`src/rtl/ifetch_pkg.sv`:
```
// Shared types and constants for the instruction-fetch flash bridge.
package ifetch_pkg;

    localparam int unsigned TAG_W  = 30;
    localparam int unsigned WORD_W = 32;

    // RISC-V "addi x0, x0, 0", the canonical no-op instruction word.
    localparam logic [WORD_W-1:0] NOP_WORD = 32'h0000_0013;

    typedef enum logic [2:0] {
        ST_IDLE,
        ST_DEM_REQ,
        ST_DEM_WAIT,
        ST_PF_REQ,
        ST_PF_WAIT
    } fetch_state_t;

    typedef struct packed {
        logic              valid;
        logic [TAG_W-1:0]  tag;
        logic [WORD_W-1:0] data;
    } buf_entry_t;

    // Sequential word tag; wraps from all-ones to zero.
    function automatic logic [TAG_W-1:0] next_tag(input logic [TAG_W-1:0] t);
        return t + TAG_W'(1);
    endfunction

endpackage

```
`src/rtl/ifetch_buf_entry.sv`:
```
// One-word fetch buffer: valid/tag/data register with load, clear and tag compare.
module ifetch_buf_entry
    import ifetch_pkg::*;
(
    input  logic              clk,
    input  logic              reset,
    input  logic              load,
    input  logic              clear,
    input  logic [TAG_W-1:0]  load_tag,
    input  logic [WORD_W-1:0] load_data,
    input  logic [TAG_W-1:0]  cmp_tag,
    output buf_entry_t        entry,
    output logic              hit_c
);

    // Load wins over clear so a same-cycle refill is never lost.
    always_ff @(posedge clk or posedge reset) begin
        if (reset) begin
            entry <= '0;
        end else if (load) begin
            entry.valid <= 1'b1;
            entry.tag   <= load_tag;
            entry.data  <= load_data;
        end else if (clear) begin
            entry.valid <= 1'b0;
        end
    end

    assign hit_c = entry.valid && (entry.tag == cmp_tag);

endmodule

```
`src/rtl/ifetch_flash_bridge.sv`:
```
// Instruction-fetch responder with a current word buffer and a sequential
// prefetch buffer, backed by a single-outstanding flash read master.
module ifetch_flash_bridge
    import ifetch_pkg::*;
#(
    parameter int unsigned ADDR_W      = 12,
    parameter bit          PREFETCH_EN = 1'b1
) (
    input  logic              clk,
    input  logic              reset,
    input  logic [31:0]       inst_addr,
    output logic [31:0]       inst_data,
    output logic              inst_stall,
    output logic [ADDR_W-1:0] flash_address,
    output logic              flash_read,
    input  logic              flash_waitrequest,
    input  logic              flash_readdatavalid,
    input  logic [31:0]       flash_readdata
);

    fetch_state_t     state;
    logic [TAG_W-1:0] rd_tag;

    buf_entry_t cur;
    buf_entry_t nxt;
    logic       cur_hit;
    logic       nxt_match;

    logic [TAG_W-1:0] req_tag;
    logic             nxt_hit;
    logic             miss;
    logic             rsp_dem;
    logic             rsp_pf;
    logic             pf_claim;
    logic             pf_redirect;
    logic             cur_fill;
    logic             nxt_fill;
    logic             promote;

    logic              cur_load;
    logic [TAG_W-1:0]  cur_load_tag;
    logic [WORD_W-1:0] cur_load_data;
    logic              nxt_clear;

    logic unused_bits;

    function automatic logic [ADDR_W-1:0] faddr(input logic [TAG_W-1:0] t);
        return t[ADDR_W-1:0];
    endfunction

    assign req_tag     = inst_addr[31:2];
    assign unused_bits = ^inst_addr[1:0] ^ cur.valid ^ (^cur.tag) ^ nxt.valid;

    // Hit path: CUR has priority, NXT only counts when CUR misses.
    assign nxt_hit    = !cur_hit && nxt_match;
    assign miss       = !cur_hit && !nxt_match;
    assign inst_stall = miss;
    assign inst_data  = nxt_hit ? nxt.data : cur.data;

    // Response routing; responses outside the wait states are stale and dropped.
    assign rsp_dem     = flash_readdatavalid && (state == ST_DEM_WAIT);
    assign rsp_pf      = flash_readdatavalid && (state == ST_PF_WAIT);
    assign pf_claim    = rsp_pf && miss && (req_tag == rd_tag);
    assign pf_redirect = rsp_pf && miss && (req_tag != rd_tag);
    assign cur_fill    = rsp_dem || pf_claim;
    assign nxt_fill    = rsp_pf && !miss;
    assign promote     = nxt_hit && !cur_fill;

    assign cur_load      = cur_fill || promote;
    assign cur_load_tag  = cur_fill ? rd_tag : nxt.tag;
    assign cur_load_data = cur_fill ? flash_readdata : nxt.data;
    assign nxt_clear     = promote || cur_fill;

    ifetch_buf_entry u_cur (
        .clk       (clk),
        .reset     (reset),
        .load      (cur_load),
        .clear     (1'b0),
        .load_tag  (cur_load_tag),
        .load_data (cur_load_data),
        .cmp_tag   (req_tag),
        .entry     (cur),
        .hit_c     (cur_hit)
    );

    ifetch_buf_entry u_nxt (
        .clk       (clk),
        .reset     (reset),
        .load      (nxt_fill),
        .clear     (nxt_clear),
        .load_tag  (rd_tag),
        .load_data (flash_readdata),
        .cmp_tag   (req_tag),
        .entry     (nxt),
        .hit_c     (nxt_match)
    );

    // Fetch FSM and registered flash read master (one read in flight).
    always_ff @(posedge clk or posedge reset) begin
        if (reset) begin
            state         <= ST_IDLE;
            rd_tag        <= '0;
            flash_read    <= 1'b0;
            flash_address <= '0;
        end else begin
            case (state)
                ST_IDLE: begin
                    if (miss) begin
                        state         <= ST_DEM_REQ;
                        rd_tag        <= req_tag;
                        flash_read    <= 1'b1;
                        flash_address <= faddr(req_tag);
                    end else if (PREFETCH_EN && promote) begin
                        state         <= ST_PF_REQ;
                        rd_tag        <= next_tag(req_tag);
                        flash_read    <= 1'b1;
                        flash_address <= faddr(next_tag(req_tag));
                    end
                end
                ST_DEM_REQ: begin
                    if (!flash_waitrequest) begin
                        state      <= ST_DEM_WAIT;
                        flash_read <= 1'b0;
                    end
                end
                ST_DEM_WAIT: begin
                    if (rsp_dem) begin
                        if (PREFETCH_EN) begin
                            state         <= ST_PF_REQ;
                            rd_tag        <= next_tag(rd_tag);
                            flash_read    <= 1'b1;
                            flash_address <= faddr(next_tag(rd_tag));
                        end else begin
                            state <= ST_IDLE;
                        end
                    end
                end
                ST_PF_REQ: begin
                    if (!flash_waitrequest) begin
                        state      <= ST_PF_WAIT;
                        flash_read <= 1'b0;
                    end
                end
                ST_PF_WAIT: begin
                    if (pf_redirect) begin
                        state         <= ST_DEM_REQ;
                        rd_tag        <= req_tag;
                        flash_read    <= 1'b1;
                        flash_address <= faddr(req_tag);
                    end else if (rsp_pf) begin
                        state <= ST_IDLE;
                    end
                end
                default: begin
                    state      <= ST_IDLE;
                    flash_read <= 1'b0;
                end
            endcase
        end
    end

endmodule
```
`config.mk`:
```
export PLATFORM = asap7
export DESIGN_NAME = ifetch_flash_bridge
export DESIGN_NICKNAME = d
export VERILOG_FILES = /design/src/rtl/ifetch_pkg.sv /design/src/rtl/ifetch_buf_entry.sv /design/src/rtl/ifetch_flash_bridge.sv
export SDC_FILE = /design/constraint.sdc
export NUM_CORES = 1
export LEC_CHECK = 0
export ABC_AREA = 0
export BUFFER_PORTS_ARGS = -buffer_cell BUFx2_ASAP7_75t_R
export CAP_MARGIN = 0
export CORE_MARGIN = 1
export CORE_UTILIZATION = 61
export CORNER = BC
export CTS_BUF_LIST = BUFx4_ASAP7_75t_R BUFx8_ASAP7_75t_R BUFx16f_ASAP7_75t_R
export DETAILED_ROUTE_END_ITERATION = 16
export GPL_TIMING_DRIVEN = 0
export PLACE_DENSITY = 0.91
export SLEW_MARGIN = 15
export SYNTH_ARGS = -nofsm -noshare
export SYNTH_HDL_FRONTEND = slang
export SYNTH_SLANG_ARGS = --single-unit
```
`constraint.sdc`:
```
# times in ps, capacitances in fF
create_clock -name clk -period 450 [get_ports clk]
set_clock_uncertainty 5 [all_clocks]
set_input_delay 45 -clock clk [delete_from_list [all_inputs] [get_ports clk]]
set_output_delay 45 -clock clk [all_outputs]
set_load 0.5 [all_outputs]
```
* After elaboration in Yosys (flattened, before gate mapping)
Cells that the tools add are included.
Widths: inputs -> output; s select.
** Storage, ports and cells
- Output and inout port bits :: 46
- Word-level logic and storage cells :: 80
- Flip-flop bits (word level) :: 172
** Cells by class
- Equal/unequal tests :: 15
- Reductions and logical operators :: 24
- Multiplexer cells :: 29
- $add $sub $neg :: 2
** Operator list (count)
- $mux 30 :: 5
- $eq 30x30->1 :: 3
- $pmux 30 s3 :: 1
- $mux 32 :: 2
- $add 30x1->30 const B :: 2
- $mux 12 :: 4
- $pmux 12 s3 :: 1
- $ne 30x30->1 :: 1
- $mux 3 :: 7
- $pmux 3 s5 :: 1
- $logic_and 1x1->1 :: 11
- $ne 2x2->1 const B :: 5
- $reduce_and 4->1 :: 2
- $mux 1 :: 7
- $eq 3x2->1 const B :: 2
- $ne 3x3->1 const B :: 2
- $reduce_and 5->1 :: 1
- $logic_not 1->1 :: 4
- $pmux 1 s4 :: 1
- $eq 3x1->1 const B :: 1
- $eq 3x3->1 const B :: 1
- $logic_not 3->1 :: 1
- $reduce_bool 3->1 :: 1
- $logic_or 1x1->1 :: 2
- other kinds (2) :: 2

* Longest topological paths before layout
Gate-level depths: netlist of run 1.
- Depth after elaboration :: 12
- Mapped depth :: 11
- Depth with buffers taken out :: 8

* By module
From an unflattened synthesis of run 1, not the netlist that was laid out.
** Second synthesis, totals
- Cells, all modules :: 1275
- Area total of the unflattened synthesis :: 170.440 um2
** Modules (own cells, without submodules)
- ifetch_buf_entry :: instances 2, cells an instance 312, area each 45.752 um2
- ifetch_flash_bridge :: instances 1, cells an instance 651, area each 78.936 um2

* Least setup slack after synthesis of run 1
Ideal clock, no wire load.
- Path type :: input port to output port
- Start :: input port inst_addr[17]
- End :: output port inst_data[16]
- Stages :: 9
- Path slack :: 149.4 ps
- Arrival time :: 250.6 ps
- Path buffers :: 3
- Path through :: BUFx2 XNOR2x2 OR5x1 OR5x1 NOR3x1 NAND2x2 BUFx4f BUFx3 AOI21x1
** Between the ends
- Word-level cells in the longest chain between the ends :: 5
- Elaborated cells on any way between the ends :: 7
- Those cells by class :: 2 x eq/ne; 1 x mux; 4 x reduce/logical
** Ends and longest elaborated chain
- start: declaration :: RTL line ifetch_flash_bridge.sv:11 : input logic [31:0] inst_addr,
- $eq 30x30->1 :: RTL line ifetch_buf_entry.sv:29 : assign hit_c = entry.valid && (entry.tag == cmp_tag);
- $logic_and 1x1->1 :: RTL line ifetch_buf_entry.sv:29
- $logic_not 1->1 :: RTL line ifetch_flash_bridge.sv:55 : assign nxt_hit = !cur_hit && nxt_match;
- $logic_and 1x1->1 (*) :: RTL line ifetch_flash_bridge.sv:55
- $mux 32 (*) :: RTL line ifetch_flash_bridge.sv:58 : assign inst_data = nxt_hit ? nxt.data : cur.data;
- end: declaration :: RTL line ifetch_flash_bridge.sv:12 : output logic [31:0] inst_data,
Every way passes the cells marked *; elsewhere a longest branch is shown, timed or not.

* Worst setup path in the final report of run 1
- Start :: register u_nxt.entry[60] in the netlist's numbering
- End :: output port inst_data[28]
** Between the ends
- Word-level cells in the longest chain between the ends :: 4
** Ends and longest elaborated chain
- start: declaration :: RTL line ifetch_buf_entry.sv:12 : output buf_entry_t entry,
- $eq 30x30->1 :: RTL line ifetch_buf_entry.sv:29
- $logic_and 1x1->1 :: RTL line ifetch_buf_entry.sv:29
- $logic_and 1x1->1 :: RTL line ifetch_flash_bridge.sv:55
- $mux 32 :: RTL line ifetch_flash_bridge.sv:58
No other way between the ends.

==> results of run 1 <==
[report_power, final]
part / total (mW) / leakage (nW) / internal [mW] / switching [mW]
sequential: 0.887 / 18.6 / 0.715 / 0.171
clock: 0.699 / 7.10 / 0.389 / 0.309
combinational: 1.63 / 91.3 / 0.836 / 0.790
total: 3.21 / 117 / 1.94 / 1.27
[synthesized netlist by cell type, types with 14 or more instances]
cell type,n,share of area
NOR2x1,24,0.013
NAND2x1,99,0.052
AO32x1,17,0.012
XNOR2x2,36,0.035
AO21x1,131,0.069
AND2x2,80,0.042
OR2x2,14,0.0073
DFFASRHQNx1,160,0.36
AOI21x1,45,0.031
OR4x1,29,0.018
AND5x1,21,0.015
INVx1,96,0.025
BUFx3,30,0.016
XOR2x2,34,0.033
OA211x2,41,0.029
OR3x1,25,0.013
AND3x1,52,0.027
BUFx2,68,0.030
OA21x2,90,0.055
AND4x1,19,0.012
OAI22x1,15,0.013
OR5x1,21,0.015
[repair_timing]
item	in CTS	in global routing
hold buffers	108	2
endpoints found under the hold margin	104	2
resized for setup	0	0
[worst max-delay path by stage]
stage,startpoint,to,depth (start not counted)
after floorplan,reset,flash_address[0]$_DFFE_PP0P_,1
after global placement,reset,u_nxt.entry[44]$_DFFE_PP0P_,2
after detailed placement,inst_addr[13],inst_data[28],11
after CTS,u_nxt.entry[46]$_DFFE_PP0P_,inst_data[28],9
after global routing,u_nxt.entry[60]$_DFFE_PP0P_,inst_data[28],9
final,u_nxt.entry[60]$_DFFE_PP0P_,inst_data[28],9
[routing by layer]
metal  routed length [microns]  up-vias
M6                          24       10
M5                         271       29
M2                        1330     7824
M1                           -     4979
M7                          17        -
M4                         958      310
M3                        2580     2009
[registers in the layout (all words and copies together) (netlist names)]
name and flops:
u_cur.entry 63, u_nxt.entry 63, flash_read 1, rd_tag 19
state 3, flash_address 11
[through the flow]
stage               instances  total power, mW  setup WS, ps
floorplan                1395             2.14          99.6
global placement         1609             2.43          5.55
detailed placement       1612             2.45          89.7
CTS                      1752             3.15          32.3
global route             1754             3.26          19.8
finish                   1754             3.21          24.4
[area by class of cell]
type | instances | area [sq um] | area share
multi-input combinational | 865 | 92.2 | 0.456
sequential | 160 | 60.7 | 0.300
timing repair buffer | 207 | 15.8 | 0.0783
buffer | 114 | 9.71 | 0.0480
tie | 160 | 7.00 | 0.0346
clock buffer | 17 | 5.23 | 0.0259
inverter | 96 | 4.23 | 0.0209
clock inverter | 15 | 3.92 | 0.0194
tap | 120 | 3.50 | 0.0173
[logic make-up (layout without fill, tap and decap cells)]
kind of cell           after synthesis  in the layout
AO/OA/AOI/OAI                      391            391
buffers and inverters              210            449
flip-flops                         160            160
AND/OR/NAND/NOR                    403            403
other                                1            160
XOR/XNOR                            71             71
[critical path, cell delays in order (launching register included)]
cell	delay (ps)
DFFASRHQNx1	57
AO22x1	25
OR5x1	30
OR5x1	41
NOR3x1	35
NAND2x2	13
BUFx4f	21
BUFx3	24
AOI21x1	15
BUFx2	16
==> flow_summary.json, run 1 <==
{
  "cts_buffers": 17,
  "ys_types": 44,
  "hold_path.class": "input port to asynchronous set/reset pin",
  "grt_max_degree": 54,
  "path_max_fanout": 10,
  "synthesis.area_sq_um": 167,
  "design_area_sq_um": 202,
  "die-area_sq_um": 344,
  "status": "finished with violations",
  "p_per_area_nw_per_um2": 15900,
  "fillCellCount": 1143,
  "layout_common_cells": "272 x BUFx2, 160 x DFFASRHQNx1, 160 x TIEHIx1",
  "async_flop_share": 1.00,
  "yosys_warnings": 1,
  "drive_above_1_share": 0.411,
  "rsz0062_at_grt": "no",
  "syn_to_final_growth_pct": 21.3,
  "clk_pin_slew_ps": 13,
  "r2r-end": "flash_address[8]$_DFFE_PP0P_",
  "ys.flop_type": "DFFASRHQNx1",
  "synth_fa_ha_area_frac": 0,
  "top_usage_layer": "M3",
  "wl_per_cell_microns": 2.95,
  "netlist_instances": 1236,
  "r2r-start": "rd_tag[27]$_DFFE_PP0P_",
  "synth.yosys.seq_area_share": 0.364,
  "irDropWorstVdd_uv": 8370,
  "cp-end-kind": "primary output",
  "clkLatencyLatePin_ps": 88,
  "arrival_ps": 376,
  "drtIter0Drc": 472,
  "start_util": 0.625,
  "hold_viol": 2,
  "use_m4": 0.0706,
  "rrSetupSlack_ps": 101,
  "drc_errors": 0,
  "cts_root_buffer": "BUFx4",
  "layout_commonest_cell": "BUFx2",
  "setup_viol": 0,
  "synth-seq-cells": 160,
  "worstMarginPinSlew_ps": 119,
  "grt_use_m2": 0.367,
  "worst_setup_path_start_kind": "flop",
  "use_m3": 0.374,
  "violations": "hold timing",
  "cts_sinks": 160,
  "r2r_cells": 9,
  "fin_crit_ps": 426,
  "n_antenna_cell": 0,
  "required_ps": 400,
  "vias": 15161,
  "htreeDepth": 4,
  "routed_wl_mm": 5.18,
  "p_leak_nw": 117,
  "fin_setup_tns_ps": 0,
  "chipWidth_microns": 18.5,
  "cts_setup_buffers": 0,
  "die_h_microns": 18.5,
  "avgSynthCellArea_sq_um": 0.135,
  "fmax_mhz": 2350,
  "fp-row-count": 60,
  "max-slew-margin-rel": 0.629,
  "final_util": 0.758,
  "hold_slack_ps": -0.641,
  "grt_usage": 0.178,
  "drv_slew": 0,
  "ios": 114,
  "synthSimpleGateAreaFrac": 0.230,
  "gp_congestion": 0.722,
  "vias_per_cell": 8.64,
  "placedInstanceArea_sq_um": 185,
  "ant_nets": 0,
  "portBuffers": 94,
  "drtPass1Iterations": 5,
  "maxCapViolCount": 0,
  "cts_buffer_depth": 2,
  "synthXorXnorAreaFrac": 0.0684,
  "grt_pass1_wl_mm": 7.60,
  "crit_type": "flop to primary output",
  "detailed_place_hpwl_mm": 3.58,
  "core_area_sq_um": 267,
  "overflow": 0,
  "min_period_over_period": 0.946,
  "synth-compound-area-share": 0.254,
  "cts_tree": "built",
  "grt_pass1_vias": 13568,
  "synth_comb_area_leader": "compound AO/OA/AOI/OAI gates",
  "final_nets": 1689
}
Note: power is estimated with default switching activity, not from simulation.
==> run 2: changes to the inputs <==
--- a/config.mk
+++ b/config.mk
@@ -18,4 +18,6 @@
 export SLEW_MARGIN = 15
 export SYNTH_ARGS = -nofsm -noshare
 export SYNTH_HDL_FRONTEND = slang
+export SYNTH_HIERARCHICAL = 1
+export SYNTH_MINIMUM_KEEP_SIZE = 0
 export SYNTH_SLANG_ARGS = --single-unit
==> flow_summary.json, run 2 <==
{
  "worst_setup_path_start_kind": "flop",
  "clk_pin_slew_ps": 15,
  "drv_slew": 0,
  "cts_resized": 0,
  "cp-end-kind": "flop",
  "netlist_instances": 1249,
  "vias": 13904,
  "fp-row-count": 61,
  "pre_cts_ws_ps": 26.9,
  "max-slew-margin-rel": 0.254,
  "fmax_mhz": 2320,
  "p_leak_nw": 143,
  "cts_root_buffer": "BUFx4",
  "fin_setup_tns_ps": 0,
  "chipWidth_microns": 18.7,
  "overflow": 0,
  "required_ps": 504,
  "hold_viol": 0,
  "hold_path.class": "input port to flop",
  "cts_sinks": 160,
  "cts_tree": "built",
  "hold_slack_ps": 0.833,
  "layout_common_cells": "307 x BUFx2, 160 x DFFASRHQNx1, 160 x TIEHIx1",
  "layout_commonest_cell": "BUFx2",
  "ant_nets": 0,
  "grt_pass1_vias": 12551,
  "die_h_microns": 18.7,
  "drtIter0Drc": 466,
  "n_antenna_cell": 0,
  "grt_pass1_wl_mm": 6.66,
  "arrival_ps": 485,
  "vias_per_cell": 7.73,
  "top_regs": "u_cur/entry x63, u_nxt/entry x63, rd_tag x30",
  "avgSynthCellArea_sq_um": 0.136,
  "core_area_sq_um": 274,
  "drtPass1Iterations": 4,
  "start_util": 0.618,
  "cts_buffers": 17,
  "maxCapViolCount": 0,
  "r2r-start": "u_nxt/entry[33]$_DFFE_PP0P_",
  "syn_to_final_growth_pct": 21.8,
  "path_max_fanout": 10,
  "ios": 114,
  "detailed_place_hpwl_mm": 3.06,
  "drive_above_1_share": 0.447,
  "status": "finished clean",
  "final_nets": 1732,
  "holdCritStartpoint": "inst_addr[22]",
  "setup_viol": 0,
  "grt_usage": 0.151,
  "wl_per_cell_microns": 2.50,
  "portBuffers": 111,
  "min_period_over_period": 0.957,
  "gp_congestion": 0.615,
  "critPathLaunch": "u_nxt/entry[33]$_DFFE_PP0P_",
  "p_per_area_nw_per_um2": 14700,
  "rrSetupSlack_ps": 19,
  "fin_crit_ps": 431,
  "die-area_sq_um": 348,
  "synthesis.area_sq_um": 169,
  "htreeDepth": 4,
  "grt_max_degree": 35,
  "cts_setup_buffers": 0,
  "yosys_warnings": 34,
  "rsz0062_at_grt": "no",
  "clkLatencyLatePin_ps": 87,
  "drc_errors": 0,
  "worstMarginPinSlew_ps": 239,
  "setup_ws_ps": 19.3,
  "routed_wl_mm": 4.49,
  "crit_type": "flop to flop",
  "irDropWorstVdd_uv": 7070,
  "cts_buffer_depth": 2
}
-- run 2: layout make-up --
cell class	count	area, sq um
fillers	1097	67.8
clock inverters	14	2.71
plain buffers	89	8.22
multi-input cells	837	93.2
well taps	122	3.56
inverters	159	7.10
repair buffers	239	18.4
flip-flops and latches	160	60.7
clock buffers	18	5.34
tie cells	161	7.04
-- run 2: path summary, 6_finish.rpt --
| check | end | cells after the start |
|---|---|---|
| max | u_cur/entry[53]$_DFFE_PP0P_ | 15 |
| min reg2reg | u_nxt/entry[62]$_DFFE_PP0P_ | 1 |
| min in group asynchronous | u_nxt/entry[4]$_DFFE_PP0P_ | 5 |
| min | rd_tag[20]$_DFFE_PP0P_ | 4 |
| max in group asynchronous | u_cur/entry[20]$_DFFE_PP0P_ | 7 |
| max reg2reg | u_cur/entry[53]$_DFFE_PP0P_ | 15 |
-- run 2: metal layers --
layer  vias up  GRT usage  share of wire  routed length (microns)
M5           0     0.0342          0.031                      140
M3        1485      0.339           0.54                     2410
M7           -          0              0                        0
M2        7483      0.331           0.28                     1280
M6           0          0              0                        0
M1        4790          -              -                        -
M4         146     0.0311           0.15                      672
-- run 2: what timing repair did --
action / 4_1_cts / 5_1_grt
hold buffers: 99 / 25
endpoints found under the setup margin: 0 / 0
hold endpoints to repair: 102 / 41
-- run 2: critical path: stages, from the launching register on --
cell	delay, ps
DFFASRHQNx1	55
XOR2x1	21
AND4x1	24
AND4x1	24
AND4x2	24
BUFx2	24
OR2x2	28
OR3x1	19
OA21x2	22
BUFx12f	16
BUFx12f	18
NAND2x1	11
INVx2	17
BUFx2	32
BUFx2	30
OA21x2	21
-- run 2: through the flow --
step / cell area, sq um / std cells / total power [mW] / utilization
4_1_cts: 204 / 1774 / 2.99 / 0.746
5_1_grt: 206 / 1799 / 3.09 / 0.753
6_report: 206 / 1799 / 3.03 / 0.753
2_1_floorplan: 176 / 1406 / 2.06 / -
3_3_place_gp: 188 / 1639 / 2.30 / 0.686
3_5_place_dp: 189 / 1643 / 2.32 / 0.690
-- run 2: where the power goes --
part	switching, mW	leakage (nW)	internal (mW)	total [mW]
combinational	0.715	116	0.797	1.51
sequential	0.151	20.3	0.706	0.857
clock	0.278	6.53	0.381	0.659
total	1.14	143	1.88	3.03
==> run 3: changes to the inputs <==
--- a/config.mk
+++ b/config.mk
@@ -8,13 +8,15 @@
 export ABC_AREA = 0
 export BUFFER_PORTS_ARGS = -buffer_cell BUFx2_ASAP7_75t_R
 export CAP_MARGIN = 0
+export CELL_PAD_IN_SITES_DETAIL_PLACEMENT = 0
+export CELL_PAD_IN_SITES_GLOBAL_PLACEMENT = 1
 export CORE_MARGIN = 1
-export CORE_UTILIZATION = 61
+export CORE_UTILIZATION = 50
 export CORNER = BC
-export CTS_BUF_LIST = BUFx4_ASAP7_75t_R BUFx8_ASAP7_75t_R BUFx16f_ASAP7_75t_R
+export CTS_BUF_LIST = BUFx4_ASAP7_75t_R
 export DETAILED_ROUTE_END_ITERATION = 16
 export GPL_TIMING_DRIVEN = 0
-export PLACE_DENSITY = 0.91
+export PLACE_DENSITY = 0.92
 export SLEW_MARGIN = 15
 export SYNTH_ARGS = -nofsm -noshare
 export SYNTH_HDL_FRONTEND = slang
==> flow_summary.json, run 3 (same netlist as run 2, synthesis figures left out) <==
{
  "status": "finished clean",
  "p_int_mw": 1.60,
  "switching_share": 0.397,
  "grt_max_degree": 35,
  "n_antenna_cell": 0,
  "min_period_over_period": 0.941,
  "hold_end": "state[2]$_DFFE_PP0P_",
  "top_regs": "u_cur/entry x63, u_nxt/entry x63, rd_tag x30",
  "setup_ws_ps": 26.3,
  "cts_sinks": 160,
  "required_ps": 490,
  "top_usage_layer": "M2",
  "syn_to_final_growth_pct": 15.1,
  "grt_pass1_wl_mm": 6.22,
  "design_area_sq_um": 195,
  "cts_resized": 0,
  "core_area_sq_um": 332,
  "use_m3": 0.257,
  "arrival_ps": 464,
  "die-area_sq_um": 416,
  "worstMarginPinSlew_ps": 232,
  "htreeDepth": 4,
  "hold_depth": 3,
  "ant_nets": 0,
  "p_comb_frac": 0.558,
  "drive_above_1_share": 0.416,
  "switchingPower_mw": 1.05,
  "routed_wl_mm": 4.10,
  "r2r-end": "u_cur/entry[40]$_DFFE_PP0P_",
  "portBuffers": 111,
  "grt_pass1_vias": 11500,
  "cts_buffers": 17,
  "gp_congestion": 0.607,
  "cp-end-kind": "flop",
  "layout_common_cells": "218 x BUFx2, 160 x DFFASRHQNx1, 160 x TIEHIx1",
  "overflow": 0,
  "maxCapViolCount": 0,
  "grt_use_m2": 0.279,
  "clockPowerShare": 0.123,
  "cts_tree": "built",
  "setup_viol": 0,
  "r2r_cells": 15,
  "grt_usage": 0.120,
  "r2r-start": "u_nxt/entry[33]$_DFFE_PP0P_",
  "drv_slew": 0,
  "chipWidth_microns": 20.4,
  "fin_crit_ps": 424,
  "hold_path.class": "input port to flop",
  "pre_cts_ws_ps": 21.5,
  "worst_setup_path_start_kind": "flop",
  "clk_pin_slew_ps": 23,
  "sequentialPowerShare": 0.319,
  "vias": 12698,
  "holdCritStartpoint": "flash_readdatavalid",
  "drc_errors": 0,
  "hold_viol": 0,
  "crit_type": "flop to flop",
  "detailed_place_hpwl_mm": 3.15,
  "p_leak_nw": 133,
  "max-slew-margin-rel": 0.275,
  "vias_per_cell": 7.37,
  "fp-row-count": 67,
  "layout_commonest_cell": "BUFx2",
  "start_util": 0.510,
  "final_nets": 1643,
  "irDropWorstVdd_uv": 3310,
  "ios": 114,
  "clkLatencyLatePin_ps": 60,
  "use_m4": 0.0207,
  "die_h_microns": 20.4,
  "drtPass1Iterations": 4,
  "p_per_area_nw_per_um2": 13600,
  "cts_buffer_depth": 2,
  "placedInstanceArea_sq_um": 189,
  "drtIter0Drc": 313,
  "cts_root_buffer": "BUFx4",
  "fin_setup_tns_ps": 0,
  "rsz0062_at_grt": "no",
  "fmax_mhz": 2360,
  "path_max_fanout": 10,
  "wl_per_cell_microns": 2.38,
  "p_total_mw": 2.66,
  "rrSetupSlack_ps": 26
}
run 3: cell types whose count changed in the layout (fill, tap and decap cells not counted), sizes merged:
cell | before | now
BUF | 346 | 257
CKINVDC | 6 | 0
INV | 167 | 173
run 3: how the worst max path moves through the flow:
stage               cells past startpoint                        start  slack, ps                          end
floorplan                              15  u_nxt/entry[43]$_DFFE_PP0P_         94  u_cur/entry[10]$_DFFE_PP0P_
CTS                                    15  u_nxt/entry[33]$_DFFE_PP0P_         33  u_cur/entry[41]$_DFFE_PP0P_
finish                                 15  u_nxt/entry[33]$_DFFE_PP0P_         26  u_cur/entry[40]$_DFFE_PP0P_
detailed placement                     16                 inst_addr[3]         22  u_cur/entry[39]$_DFFE_PP0P_
global placement                       16                 inst_addr[3]         22  u_cur/entry[40]$_DFFE_PP0P_
global route                           15  u_nxt/entry[33]$_DFFE_PP0P_         15  u_cur/entry[39]$_DFFE_PP0P_
run 3: worst max-delay path, stage by stage, from the launching register on:
cell,delay (ps)
DFFASRHQNx1,56
XOR2x1,21
AND4x1,25
AND4x1,26
AND4x2,25
BUFx2,23
OR2x2,28
OR3x1,18
OA21x2,21
BUFx12f,16
BUFx12f,18
NAND2x1,11
INVx2,17
BUFx2,32
BUFx2,31
OA21x2,22
run 3: area by class of cell:
type	count	area [sq um]
multi-input combinational	837	93.2
tap	134	3.91
sequential	160	60.7
fill	1765	137
tie	161	7.04
clock inverter	14	1.12
timing repair buffer	150	11.9
inverter	159	7.10
buffer	89	8.22
clock buffer	18	1.84
run 3: power by group through the flow:
| stage | logic (mW) | clock network [mW] | registers (mW) |
|---|---|---|---|
| after floorplan | 1.21 | 0 | 0.847 |
| after global placement | 1.45 | 0 | 0.865 |
| after detailed placement | 1.47 | 0 | 0.865 |
| after CTS | 1.47 | 0.327 | 0.847 |
| after global routing | 1.53 | 0.343 | 0.856 |
| final | 1.48 | 0.327 | 0.848 |
run 3: per-layer routing:
layer  share of wire  wire (microns)  vias to the layer above
M7                 0               0                        -
M6                 0               0                        0
M5             0.030             122                        0
M4              0.11             432                      108
M3              0.51            2100                      883
M2              0.35            1450                     7096
M1                 -               -                     4611
run 3: stage by stage:
| stage | hold WS, ps | instances | utilization |
|---|---|---|---|
| 2_1_floorplan | 32.1 | 1406 | - |
| 3_3_place_gp | 33.4 | 1651 | 0.567 |
| 3_5_place_dp | 33.8 | 1655 | 0.570 |
| 4_1_cts | 1.71 | 1720 | 0.586 |
| 5_1_grt | 0.273 | 1722 | 0.587 |
| 6_report | 4.92 | 1722 | 0.587 |
run 3: repair_timing:
action | in CTS | in global routing
endpoints found under the setup margin | 0 | 0
setup buffers | 0 | 0
hold endpoints to repair | 47 | 2
hold buffers | 33 | 2
